### config.mk
export PLATFORM = asap7
export DESIGN_NAME = beep_tone_gen
export DESIGN_NICKNAME = d
export VERILOG_FILES = /design/src/rtl/beep_tone_gen.sv
export SDC_FILE = /design/constraint.sdc
export NUM_CORES = 1
export LEC_CHECK = 0
export BUFFER_PORTS_ARGS = -buffer_cell BUFx2_ASAP7_75t_R
export CAP_MARGIN = 20
export CORE_AREA = 1 1 11 11.2
export CORNER = TC
export CTS_CLUSTER_SIZE = 28
export DETAILED_ROUTE_END_ITERATION = 7
export DIE_AREA = 0 0 12 12.2
export GPL_TIMING_DRIVEN = 0
export HOLD_SLACK_MARGIN = 8.0
export PLACE_DENSITY_LB_ADDON = 0.15
export SLEW_MARGIN = 20
export SYNTH_ARGS = -nofsm -noshare
export SYNTH_HDL_FRONTEND = slang
export SYNTH_SLANG_ARGS = --single-unit
### constraint.sdc
# times in ps, capacitances in fF
create_clock -name sys_clk -period 1130 [get_ports sys_clk]
set_input_delay 113 -clock sys_clk [delete_from_list [all_inputs] [get_ports sys_clk]]
set_output_delay 113 -clock sys_clk [all_outputs]
set_load 5 [all_outputs]
### src/rtl/beep_tone_gen.sv
// beep_tone_gen: request-driven buzzer that plays a square-wave tone for dur_ms,
// then holds a silent gap, with synchronous abort and a one-cycle done pulse.
module beep_tone_gen #(
  parameter int CLK_FREQ = 50_000_000,
  parameter int GAP_MS   = 20
) (
  input  logic        sys_clk,
  input  logic        sys_rst,
  input  logic        req_valid,
  output logic        req_ready,
  input  logic [15:0] tone_div,
  input  logic [11:0] dur_ms,
  input  logic        stop,
  output logic        beep,
  output logic        busy,
  output logic        done
);
  localparam int MS_CNT = CLK_FREQ / 1000;
  localparam int SW = MS_CNT > 1 ? $clog2(MS_CNT) : 1;
  localparam logic [SW-1:0] SUB_LAST = SW'(MS_CNT - 1);
  localparam logic [11:0] GAP_LEN = 12'(GAP_MS);
  typedef enum logic [1:0] {IDLE, PLAY, GAP} state_t;
  state_t state_q, state_d;
  logic [SW-1:0] sub_q, sub_d;
  logic [11:0] ms_q, ms_d;
  logic [15:0] hp_q, hp_d, div_q, div_d;
  logic beep_q, beep_d, done_q, done_d, up_q;
  logic accept, ms_tick, last_ms, hp_wrap;
  assign req_ready = up_q && state_q == IDLE;
  assign busy = state_q != IDLE;
  assign done = done_q;
  assign beep = beep_q;
  assign accept = req_valid && req_ready && !stop;
  assign ms_tick = sub_q == SUB_LAST;
  assign last_ms = ms_tick && ms_q == 12'd1;
  assign hp_wrap = hp_q == div_q - 16'd1;
  always_comb begin
    state_d = state_q;
    sub_d = '0;
    ms_d = ms_q;
    hp_d = hp_q;
    div_d = div_q;
    beep_d = beep_q;
    done_d = 1'b0;
    unique case (state_q)
      IDLE: if (accept) begin
        div_d = tone_div;
        ms_d = dur_ms;
        hp_d = '0;
        beep_d = dur_ms != '0 && tone_div != '0;
        done_d = dur_ms == '0;
        state_d = dur_ms == '0 ? IDLE : PLAY;
      end
      PLAY: begin
        sub_d = ms_tick ? '0 : sub_q + 1'b1;
        ms_d = ms_tick ? ms_q - 12'd1 : ms_q;
        hp_d = (hp_wrap || div_q == '0) ? '0 : hp_q + 16'd1;
        beep_d = div_q != '0 && (hp_wrap ? !beep_q : beep_q);
        if (last_ms) begin
          state_d = GAP_MS == 0 ? IDLE : GAP;
          ms_d = GAP_LEN;
          sub_d = '0;
          beep_d = 1'b0;
          done_d = GAP_MS == 0;
        end
      end
      GAP: begin
        sub_d = ms_tick ? '0 : sub_q + 1'b1;
        ms_d = ms_tick ? ms_q - 12'd1 : ms_q;
        if (last_ms) begin
          state_d = IDLE;
          done_d = 1'b1;
        end
      end
      default: state_d = IDLE;
    endcase
    // abort overrides everything, including a completion on the same edge
    if (stop && state_q != IDLE) begin
      state_d = IDLE;
      beep_d = 1'b0;
      done_d = 1'b0;
    end
  end
  always_ff @(posedge sys_clk or posedge sys_rst)
    if (sys_rst) begin
      state_q <= IDLE;
      sub_q <= '0;
      ms_q <= '0;
      hp_q <= '0;
      div_q <= '0;
      beep_q <= 1'b0;
      done_q <= 1'b0;
      up_q <= 1'b0;
    end else begin
      state_q <= state_d;
      sub_q <= sub_d;
      ms_q <= ms_d;
      hp_q <= hp_d;
      div_q <= div_d;
      beep_q <= beep_d;
      done_q <= done_d;
      up_q <= 1'b1;
    end
endmodule

==> results of run 1 <==
-- through the flow --
stage	std cells	worst slack (ps)
finish	592	715
global route	592	706
CTS	592	718
global placement	575	725
floorplan	466	751
detailed placement	576	724
-- kinds of logic after synthesis --
group           count (synthesis)  synth area share (%)
compound gates                 84                  16.3
other cells                     1                0.0754
buf+inv                        41                  3.84
flops                          65                  42.5
xor+xnor                       31                  8.59
simple gates                  179                  28.7
-- cell usage in the layout, fill, tap and decap left out, types with 2 or more instances in the layout --
cell type                 n
BUFx2_ASAP7_75t_R        53
NOR2x1_ASAP7_75t_R       12
AO221x1_ASAP7_75t_R       2
XOR2x2_ASAP7_75t_R       11
XNOR2x2_ASAP7_75t_R      19
INVx3_ASAP7_75t_R         4
OR4x1_ASAP7_75t_R        12
AO32x1_ASAP7_75t_R        5
OR5x1_ASAP7_75t_R         7
AO22x1_ASAP7_75t_R        8
OA211x2_ASAP7_75t_R       4
NAND2x1_ASAP7_75t_R      38
BUFx8_ASAP7_75t_R         3
OR2x2_ASAP7_75t_R         5
DFFASRHQNx1_ASAP7_75t_R  65
BUFx3_ASAP7_75t_R         4
OA21x2_ASAP7_75t_R       22
AND3x1_ASAP7_75t_R       43
OAI21x1_ASAP7_75t_R      14
AND5x1_ASAP7_75t_R        6
AND4x1_ASAP7_75t_R       12
TIEHIx1_ASAP7_75t_R      66
AND2x2_ASAP7_75t_R       20
OR3x1_ASAP7_75t_R        19
AO21x1_ASAP7_75t_R       16
AOI22x1_ASAP7_75t_R       3
INVx1_ASAP7_75t_R        27
AOI21x1_ASAP7_75t_R       7
-- cell type report --
cell class / instances / area (sq um)
sequential: 65 / 24.6
multi-input combinational: 294 / 31.1
inverter: 28 / 1.25
fill: 541 / 31.8
timing repair buffer: 36 / 2.87
buffer: 13 / 1.01
clock buffer: 12 / 1.18
clock inverter: 4 / 0.306
tap: 74 / 2.16
tie: 66 / 2.89
-- path summary, 6_finish.rpt --
path / start / slack (ps) / cells past startpoint / to
worst max-delay path: div_q[2]$_DFFE_PP0P_ / 715 / 8 / hp_q[13]$_DFFE_PP0P_
worst max register to register: div_q[2]$_DFFE_PP0P_ / 715 / 8 / hp_q[13]$_DFFE_PP0P_
worst min-delay path: ms_q[8]$_DFFE_PP0P_ / 63 / 1 / ms_q[8]$_DFFE_PP0P_
worst min register to register: ms_q[8]$_DFFE_PP0P_ / 63 / 1 / ms_q[8]$_DFFE_PP0P_
min in group asynchronous: sys_rst / 66 / 2 / sub_q[0]$_DFF_PP0_
max in group asynchronous: sys_rst / 979 / 3 / ms_q[4]$_DFFE_PP0P_
-- registers in the layout, summed over array words and instances, names as in the netlist --
name and count:
div_q 16, up_q 1, hp_q 16, beep 1, sub_q 16, done 1
state_q 2, ms_q 12
-- power by group through the flow --
| stage | sequential [W] | combinational, W | clock, W |
|---|---|---|---|
| after detailed placement | 0.0000730 | 0.0000469 | 0 |
| after floorplan | 0.0000712 | 0.0000404 | 0 |
| after global placement | 0.0000729 | 0.0000459 | 0 |
| after CTS | 0.0000713 | 0.0000471 | 0.0000441 |
| after global routing | 0.0000722 | 0.0000496 | 0.0000461 |
| final | 0.0000714 | 0.0000473 | 0.0000440 |
-- routing by layer --
metal	global-route usage (%)	wire (um)
M7	0	0
M6	0	0
M5	2.42	32
M4	2.67	91
M3	19.5	564
M2	20.6	397
-- worst max-delay path, delay by kind of cell (launching register included) --
kind | cells | cell delay, ps
simple gates | 4 | 184
buf+inv | 1 | 32
flops | 1 | 84
xor+xnor | 1 | 38
compound gates | 2 | 72
==> flow_metrics.env, run 1 <==
export IMPL_path_max_fanout=10
export IMPL_synth_main_ff_cell="DFFASRHQNx1_ASAP7_75t_R"
export IMPL_die_area_sq_um=146
export IMPL_first_global_vias=3893
export IMPL_worst_setup_hold_path_clk_slew_ps=34
export IMPL_ant_nets=0
export IMPL_synth_top_cells_by_count="DFFASRHQNx1_ASAP7_75t_R (65), AND3x1_ASAP7_75t_R (43), NAND2x1_ASAP7_75t_R (38)"
export IMPL_post_route_cell_area_sq_um=67.4
export IMPL_clock_power_share_pct=27.0
export IMPL_hold_path_class="register to register"
export IMPL_fin_crit_ps=415
export IMPL_total_leakage_power_nw=45.5
export IMPL_power_frac_comb_pct=29.0
export IMPL_holdBufCountCts=0
export IMPL_cap_violations=0
export IMPL_total_power_w=0.000163
export IMPL_start_util_pct=58.5
export IMPL_syn_mean_instance_area_sq_um=0.145
export IMPL_tightestPinTransition_ps=108
export IMPL_grt_setup_unrepaired="false"
export IMPL_power_report_internal_total_w=0.000103
export IMPL_final_max_slew_violation_count=0
export IMPL_top_level_ports=36
export IMPL_cts_inserted_buffers=9
export IMPL_whs_ps=62.9
export IMPL_post_drt_via_cell_ratio=6.98
export IMPL_mappedNetlistArea_sq_um=58.0
export IMPL_netlist_instances=401
export IMPL_cts_path_max_buffers=2
export IMPL_cts_root_buffer_cell="BUFx2_ASAP7_75t_R"
export IMPL_wirelength_um=1090
export IMPL_wl_per_cell_um=1.83
export IMPL_finalSetupViolCount=0
export IMPL_cpPeakStageDelay_ps=84
export IMPL_post_cts_resize_count=0
export IMPL_crit_path_top_delay_cell="DFFASRHQNx1_ASAP7_75t_R"
export IMPL_asyncSetResetFlopFracSynth_pct=100
export IMPL_power_net_switching_w=0.0000594
export IMPL_detailed_place_hpwl_um=829
export IMPL_utilization_pct=67.9
export IMPL_outcome="complete, no violations"
export IMPL_netlist_area_leader_share_pct=42.5
export IMPL_area_growth_synth_to_final_pct=16.2
export IMPL_max_clock_freq_ghz=2.41
export IMPL_ir_worst_vdd_mv=1.15
export IMPL_finalClockSkew_ps=5.76
export IMPL_global_route_overflow_total=0
export IMPL_slew_headroom_pct=66.1
export IMPL_core_area_sq_um=99.3
export IMPL_nets=545
export IMPL_htree_num_levels=3
export IMPL_tritoncts="done"
export IMPL_grt_pass1_wl_um=1790
export IMPL_signal_arrival_time_at_the_worst_endpoint_ps=477
export IMPL_ys_warnings_count=1
export IMPL_antenna_diode_count=0
export IMPL_layout_drive_gt1_share_pct=29.3
export IMPL_grt_total_usage_pct=9.27
export IMPL_finalCritPeriodShare_pct=36.7
export IMPL_maximum_number_of_pins_on_one_net_before_global_route_repair=37
export IMPL_fin_tns_setup_ps=0
export IMPL_placed_cell_area_sq_um=65.9
export IMPL_first_iter_violations=88
export IMPL_cp_end_kind="register"
export IMPL_final_hold_violation_count=0
export IMPL_netlist_top_cells_area="DFFASRHQNx1_ASAP7_75t_R (42%), AND3x1_ASAP7_75t_R (6.5%), NAND2x1_ASAP7_75t_R (5.7%), XNOR2x2_ASAP7_75t_R (5.2%), OA21x2_ASAP7_75t_R (3.9%)"
export IMPL_rows=37
export IMPL_cp_start_kind="register"
export IMPL_path_cells="AND4x2 > AND4x1 > XNOR2x2 > OA211x2 > OR5x1 > AO21x2 > BUFx3 > AND2x2"
export IMPL_portBuffers=35
export IMPL_clock_sinks=65
export IMPL_gp_congestion=0.543
export IMPL_worstSkewPairLatency_ps=65
export IMPL_yosys_cell_count_top_type="DFFASRHQNx1_ASAP7_75t_R"
export IMPL_post_cts_setup_buffer_count=0
export IMPL_yosys_area_top_type="DFFASRHQNx1_ASAP7_75t_R"
export IMPL_synth_seq_cells=65
export IMPL_seq_power_share_pct=43.9
export IMPL_drc_errors=0
export IMPL_worst_ep_required_time_ps=1192
export IMPL_die_width_um=12
export IMPL_critical_path_class="register to register"
export IMPL_ys_types=35
export IMPL_power_density_mw_per_mm2=2410
export IMPL_dr_pass1_iters=3
export IMPL_sw_ratio_pct=36.5
export IMPL_die_height_um=12.2
export IMPL_detailroute_via_count=4135
export IMPL_ys_seq_area_share_pct=42.5
Note: power is estimated with default switching activity, not from simulation.
==> run 2: changes to the inputs <==
--- a/config.mk
+++ b/config.mk
@@ -5,13 +5,14 @@
 export SDC_FILE = /design/constraint.sdc
 export NUM_CORES = 1
 export LEC_CHECK = 0
+export ABC_AREA = 1
 export BUFFER_PORTS_ARGS = -buffer_cell BUFx2_ASAP7_75t_R
 export CAP_MARGIN = 20
-export CORE_AREA = 1 1 11 11.2
+export CORE_AREA = 1 1 12.3 12.5
 export CORNER = TC
 export CTS_CLUSTER_SIZE = 28
 export DETAILED_ROUTE_END_ITERATION = 7
-export DIE_AREA = 0 0 12 12.2
+export DIE_AREA = 0 0 13.3 13.5
 export GPL_TIMING_DRIVEN = 0
 export HOLD_SLACK_MARGIN = 8.0
 export PLACE_DENSITY_LB_ADDON = 0.15
==> constraint.sdc (replaced) <==
# times in ps, capacitances in fF
create_clock -name sys_clk -period 375 [get_ports sys_clk]
set_input_delay 37.5 -clock sys_clk [delete_from_list [all_inputs] [get_ports sys_clk]]
set_output_delay 37.5 -clock sys_clk [all_outputs]
set_load 5 [all_outputs]
==> run 2 against run 1 <==
Worst setup slack got worse by 700 ps. Synthesized area up 18%. Largest cell class unchanged. Power rose to 7.4 times the previous value. Utilization down 2.4 points. Via count up 19%. Critical path type unchanged.
==> flow_metrics.env, run 2 <==
export IMPL_die_area_sq_um=180
export IMPL_final_max_slew_violation_count=0
export IMPL_worst_ep_required_time_ps=422
export IMPL_global_route_overflow_total=0
export IMPL_worst_setup_hold_path_clk_slew_ps=23
export IMPL_start_util_pct=53.6
export IMPL_finalSetupViolCount=0
export IMPL_tightestPinTransition_ps=94.0
export IMPL_netlist_instances=509
export IMPL_grt_total_usage_pct=9.31
export IMPL_rows=42
export IMPL_antenna_diode_count=0
export IMPL_ir_worst_vdd_mv=7.97
export IMPL_maximum_number_of_pins_on_one_net_before_global_route_repair=39
export IMPL_finalCritPeriodShare_pct=95.9
export IMPL_portBuffers=35
export IMPL_mostFrequentLayoutCells="BUFx2_ASAP7_75t_R (84), INVx1_ASAP7_75t_R (67), TIEHIx1_ASAP7_75t_R (66)"
export IMPL_mappedNetlistArea_sq_um=68.3
export IMPL_post_drt_via_cell_ratio=6.36
export IMPL_first_global_vias=4698
export IMPL_multiInputGateArea_sq_um=39.5
export IMPL_nets=718
export IMPL_biggestRegsByFlops="div_q: 16 flops, hp_q: 16 flops, sub_q: 16 flops"
export IMPL_netlist_area_leader_share_pct=36.1
export IMPL_cap_violations=0
export IMPL_area_growth_synth_to_final_pct=22.2
export IMPL_die_height_um=13.5
export IMPL_utilization_pct=65.5
export IMPL_worstSkewPairLatency_ps=63
export IMPL_cp_start_kind="register"
export IMPL_critical_path_class="register to register"
export IMPL_slew_headroom_pct=70.6
export IMPL_top_level_ports=36
export IMPL_combinational_family_with_the_most_area_after_synthesis="simple AND/OR/NAND/NOR gates"
export IMPL_tritoncts="done"
export IMPL_cts_inserted_buffers=9
export IMPL_layout_drive_gt1_share_pct=31.4
export IMPL_synth_top_cells_by_count="INVx1_ASAP7_75t_R (68), DFFASRHQNx1_ASAP7_75t_R (65), NOR2x1_ASAP7_75t_R (58)"
export IMPL_gp_congestion=0.554
export IMPL_signal_arrival_time_at_the_worst_endpoint_ps=407
export IMPL_grt_pass1_wl_um=2150
export IMPL_detailed_place_hpwl_um=989
export IMPL_wl_m2_um=463
export IMPL_fin_crit_ps=360
export IMPL_cts_root_buffer_cell="BUFx4_ASAP7_75t_R"
export IMPL_syn_mean_instance_area_sq_um=0.134
export IMPL_detailroute_wirelength_m4_um=77
export IMPL_drc_errors=0
export IMPL_core_area_sq_um=127
export IMPL_filler_cells=693
export IMPL_most_frequent_standard_cell_in_the_layout_excluding_fill_and_tap_cells="BUFx2_ASAP7_75t_R"
export IMPL_wl_per_cell_um=1.69
export IMPL_finalClockSkew_ps=3.91
export IMPL_ys_seq_area_share_pct=36.1
export IMPL_post_synthesis_share_of_cell_area_spent_on_and_or_nand_and_nor_gates_pct=31.8
export IMPL_detailroute_wirelength_m3_um=715
export IMPL_clock_sinks=65
export IMPL_total_leakage_power_nw=57.0
export IMPL_cts_path_max_buffers=2
export IMPL_power_density_mw_per_mm2=14500
export IMPL_post_synth_xor_area_fraction_pct=7.81
export IMPL_ys_warnings_count=1
export IMPL_htree_num_levels=3
export IMPL_fin_tns_setup_ps=0
export IMPL_detailroute_via_count=4930
export IMPL_path_max_fanout=5
export IMPL_ys_types=37
export IMPL_grt_setup_unrepaired="false"
export IMPL_outcome="complete, no violations"
export IMPL_cp_end_kind="register"
export IMPL_post_place_cells=694
export IMPL_yosys_cell_count_top_type="INVx1_ASAP7_75t_R"
export IMPL_asyncSetResetFlopFracSynth_pct=100
export IMPL_wirelength_um=1310
export IMPL_synth_main_ff_cell="DFFASRHQNx1_ASAP7_75t_R"
export IMPL_yosys_area_share_adder_pct=0
export IMPL_netlist_top_cells_area="DFFASRHQNx1_ASAP7_75t_R (36%), NOR2x1_ASAP7_75t_R (7.4%), NAND2x1_ASAP7_75t_R (6.1%), AOI21x1_ASAP7_75t_R (5.8%), XOR2x2_ASAP7_75t_R (5.2%)"
export IMPL_synth_compound_gate_area_share_pct=18.1
export IMPL_ff_latch_area_sq_um=24.6
export IMPL_instances_no_fill=775
export IMPL_synth_seq_cells=65
export IMPL_max_clock_freq_ghz=2.78
export IMPL_first_iter_violations=46
export IMPL_placed_cell_area_sq_um=76.5
export IMPL_dr_pass1_iters=3
export IMPL_ant_nets=0
export IMPL_hold_path_class="primary input to register"
export IMPL_final_hold_violation_count=0
export IMPL_yosys_area_top_type="DFFASRHQNx1_ASAP7_75t_R"
export IMPL_post_route_cell_area_sq_um=83.5
export IMPL_die_width_um=13.3
[run 2: path summary, 6_finish.rpt]
path,startpoint,endpoint,slack (ps),cells after the start
worst min-delay path,dur_ms[2],ms_q[2]$_DFFE_PP0P_,11,4
worst min register to register,ms_q[7]$_DFFE_PP0P_,ms_q[7]$_DFFE_PP0P_,68,1
max in group asynchronous,sys_rst,beep$_DFFE_PP0P_,270,5
worst max register to register,sub_q[1]$_DFF_PP0_,sub_q[15]$_DFF_PP0_,15,11
worst max-delay path,sub_q[1]$_DFF_PP0_,sub_q[15]$_DFF_PP0_,15,11
min in group asynchronous,sys_rst,sub_q[14]$_DFF_PP0_,23,4
[run 2: cell families after synthesis]
family	after synthesis
buffers and inverters	81
AOI/OAI and AO/OA	113
xor gates and xnor gates	33
and+or+nand+nor	216
other	1
DFF	65
[run 2: repair_timing]
item,in CTS,in global routing
hold buffers,30,9
setup endpoints to repair,10,21
pin swaps,2,4
endpoints found under the hold margin,51,9
setup buffers,10,16
gates resized for setup,0,1
[run 2: metal layers]
metal | vias to the layer above | share of wire (%) | track usage (%)
M1 | 1950 | - | -
M3 | 198 | 55 | 21.0
M6 | 0 | 0 | 0
M5 | 0 | 3.8 | 3.46
M7 | - | 0 | 0
M4 | 49 | 5.9 | 1.85
M2 | 2733 | 35 | 18.9
[run 2: through the flow]
stage / hold slack, ps / power [W] / setup WS, ps
after floorplan: 44.8 / 0.000919 / 17.0
after detailed placement: 61.6 / 0.000995 / -8.60
after global placement: 63.6 / 0.000986 / -3.39
after global routing: 7.78 / 0.00126 / 0.354
after CTS: 8.03 / 0.00117 / 0.125
final: 10.8 / 0.00121 / 15.3
[run 2: cell type report]
cell class / instances / area share (%)
clock inverter: 4 / 0.384
multi-input combinational: 362 / 47.3
tie: 66 / 3.46
clock buffer: 12 / 1.61
buffer: 12 / 1.38
timing repair buffer: 101 / 9.71
tap: 84 / 2.94
inverter: 69 / 3.69
sequential: 65 / 29.5
[run 2: worst max-delay path, cell delays in order (launching register included)]
cell and delay (ps):
DFFASRHQNx1_ASAP7_75t_R 77, NOR2x2_ASAP7_75t_R 21, NAND2x1_ASAP7_75t_R 19, NOR2x1_ASAP7_75t_R 26, AND3x1_ASAP7_75t_R 36, NAND2x1_ASAP7_75t_R 18, NOR2x1_ASAP7_75t_R 18, NAND2x1_ASAP7_75t_R 19
NOR2x1_ASAP7_75t_R 30, NAND3x1_ASAP7_75t_R 29, OR3x1_ASAP7_75t_R 37, AOI21x1_ASAP7_75t_R 13
[run 2: where the power goes]
group / leakage [nW] / switching (W) / internal [W]
clock network: 1.98 / 0.0000792 / 0.0000680
registers: 10.3 / 0.0000791 / 0.000246
logic: 44.7 / 0.000401 / 0.000337
total: 57.0 / 0.000559 / 0.000651
==> run 3: changes to the inputs <==
--- a/config.mk
+++ b/config.mk
@@ -15,7 +15,7 @@
 export DIE_AREA = 0 0 13.3 13.5
 export GPL_TIMING_DRIVEN = 0
 export HOLD_SLACK_MARGIN = 8.0
-export PLACE_DENSITY_LB_ADDON = 0.15
+export PLACE_DENSITY = 0.85
 export SLEW_MARGIN = 20
 export SYNTH_ARGS = -nofsm -noshare
 export SYNTH_HDL_FRONTEND = slang
==> run 3 against run 2 <==
Flip-flop and latch count stayed put. Design area is 1.2% lower. Power hardly changed. Sequential power about the same. Clock power grew 7%. Wire length shrank 2.5%. Via count fell by 0.12%. Maximum frequency about the same. Highest routed layer unchanged. Non-clock buffer count is 19 lower. Die area did not move. Clock skew grew 1.5 ps.
==> flow_metrics.env, run 3 (synthesis results as in run 2) <==
export IMPL_ir_worst_vdd_mv=9.35
export IMPL_cap_violations=0
export IMPL_sw_ratio_pct=46.1
export IMPL_clock_power_share_pct=13.1
export IMPL_grt_total_usage_pct=8.99
export IMPL_portBuffers=35
export IMPL_maximum_number_of_pins_on_one_net_before_global_route_repair=27
export IMPL_finalCritPeriodShare_pct=96.0
export IMPL_biggestRegsByFlops="div_q: 16 flops, hp_q: 16 flops, sub_q: 16 flops"
export IMPL_dr_pass1_iters=4
export IMPL_rows=42
export IMPL_max_clock_freq_ghz=2.78
export IMPL_power_report_internal_total_w=0.000651
export IMPL_hold_path_class="primary input to register"
export IMPL_die_height_um=13.5
export IMPL_finalSetupViolCount=0
export IMPL_worst_ep_required_time_ps=421
export IMPL_grt_pass1_wl_um=2090
export IMPL_cts_root_buffer_cell="BUFx4_ASAP7_75t_R"
export IMPL_seq_power_share_pct=27.0
export IMPL_first_iter_violations=74
export IMPL_total_leakage_power_nw=56.0
export IMPL_tightestPinTransition_ps=89.8
export IMPL_path_max_fanout=8
export IMPL_fin_tns_setup_ps=0
export IMPL_cts_path_max_buffers=2
export IMPL_drc_errors=0
export IMPL_ant_nets=0
export IMPL_start_util_pct=53.6
export IMPL_global_route_overflow_total=0
export IMPL_fin_crit_ps=360
export IMPL_placed_cell_area_sq_um=76.7
export IMPL_die_width_um=13.3
export IMPL_die_area_sq_um=180
export IMPL_core_area_sq_um=127
export IMPL_mostFrequentLayoutCells="BUFx2_ASAP7_75t_R (72), INVx1_ASAP7_75t_R (67), TIEHIx1_ASAP7_75t_R (66)"
export IMPL_outcome="complete, no violations"
export IMPL_utilization_pct=64.7
export IMPL_top_level_ports=36
export IMPL_clock_sinks=65
export IMPL_gp_congestion=0.574
export IMPL_wirelength_um=1270
export IMPL_grt_setup_unrepaired="false"
export IMPL_htree_num_levels=3
export IMPL_detailed_place_hpwl_um=964
export IMPL_most_frequent_standard_cell_in_the_layout_excluding_fill_and_tap_cells="BUFx2_ASAP7_75t_R"
export IMPL_nets=699
export IMPL_regToRegStartpoint="sub_q[0]$_DFF_PP0_"
export IMPL_final_max_slew_violation_count=0
export IMPL_worst_setup_hold_path_clk_slew_ps=23
export IMPL_post_drt_via_cell_ratio=6.51
export IMPL_wl_per_cell_um=1.69
export IMPL_area_growth_synth_to_final_pct=20.7
export IMPL_finalClockSkew_ps=5.44
export IMPL_first_global_vias=4665
export IMPL_detailroute_via_count=4924
export IMPL_worstSkewPairLatency_ps=64
export IMPL_cts_inserted_buffers=9
export IMPL_power_frac_comb_pct=59.9
export IMPL_power_net_switching_w=0.000558
export IMPL_cp_start_kind="register"
export IMPL_timing_critical_path_from="sub_q[0]$_DFF_PP0_"
export IMPL_critical_path_class="register to register"
export IMPL_final_hold_violation_count=0
export IMPL_tritoncts="done"
export IMPL_power_density_mw_per_mm2=14700
export IMPL_slew_headroom_pct=71.9
export IMPL_layout_drive_gt1_share_pct=29.6
export IMPL_antenna_diode_count=0
export IMPL_whs_ps=9.99
export IMPL_cp_end_kind="register"
export IMPL_signal_arrival_time_at_the_worst_endpoint_ps=406
export IMPL_hold_path_startpoint="dur_ms[10]"
export IMPL_post_route_cell_area_sq_um=82.4
[run 3: cell types whose count changed in the layout (fill, tap and decap cells not counted), sizes merged]
cell and delta:
BUF -18, INV -1
[run 3: per-stage QoR]
step           cells  worst slack [ps]  total power [W]
2_1_floorplan    574              17.0         0.000919
3_3_place_gp     693             -2.59         0.000980
3_5_place_dp     695             -9.26         0.000996
4_1_cts          742              1.21          0.00118
5_1_grt          756             0.683          0.00125
6_report         756              15.1          0.00121
[run 3: routing by layer]
metal / share of wire (%) / wire length [um] / up-vias / global-route usage, %
M1: - / - / 1913 / -
M2: 36 / 455 / 2670 / 19.8
M3: 51 / 644 / 282 / 18.5
M4: 9.3 / 119 / 59 / 2.34
M5: 4.2 / 54 / 0 / 3.46
M6: 0 / 0 / 0 / 0
M7: 0 / 0 / - / 0
[run 3: cell type report]
cell class | instances | area (sq um)
flip-flops and latches | 65 | 24.6
well taps | 84 | 2.45
clock buffers | 13 | 1.60
tie cells | 66 | 2.89
clock inverters | 3 | 0.233
multi-input cells | 362 | 39.6
repair buffers | 82 | 6.79
fillers | 623 | 45.0
plain buffers | 12 | 1.15
inverters | 69 | 3.06
[run 3: worst paths after layout]
path                            depth (start not counted)                    to  slack, ps
max in group asynchronous                               5   sub_q[13]$_DFF_PP0_        278
worst max-delay path                                   10   ms_q[3]$_DFFE_PP0P_         15
worst min-delay path                                    4  ms_q[10]$_DFFE_PP0P_         10
min in group asynchronous                               4   hp_q[7]$_DFFE_PP0P_         23
worst max register to register                         10   ms_q[3]$_DFFE_PP0P_         15
worst min register to register                          1   ms_q[8]$_DFFE_PP0P_         68
[run 3: power groups by stage]
stage,registers [W],logic [W],clock network [W]
2_1_floorplan,0.000326,0.000593,0
3_3_place_gp,0.000337,0.000643,0
3_5_place_dp,0.000339,0.000657,0
4_1_cts,0.000328,0.000690,0.000159
5_1_grt,0.000332,0.000755,0.000166
6_report,0.000327,0.000725,0.000158
[run 3: what timing repair did]
| item | 4_1_cts | 5_1_grt |
|---|---|---|
| setup buffers | 7 | 11 |
| endpoints found under the setup margin | 10 | 20 |
| hold buffers | 24 | 3 |
| pin swaps | 2 | 4 |
| hold endpoints to repair | 38 | 3 |
| gates resized for setup | 0 | 3 |
[run 3: critical path, stage by stage (launching register included)]
cell and delay (ps):
DFFASRHQNx1_ASAP7_75t_R 78, NOR2x2_ASAP7_75t_R 23, NAND2x1_ASAP7_75t_R 24, NOR2x1_ASAP7_75t_R 25, AND2x2_ASAP7_75t_R 32, NAND2x1_ASAP7_75t_R 31
NOR2x2_ASAP7_75t_R 30, AND2x2_ASAP7_75t_R 27, AO21x1_ASAP7_75t_R 27, AO21x1_ASAP7_75t_R 29, NAND2x1_ASAP7_75t_R 13
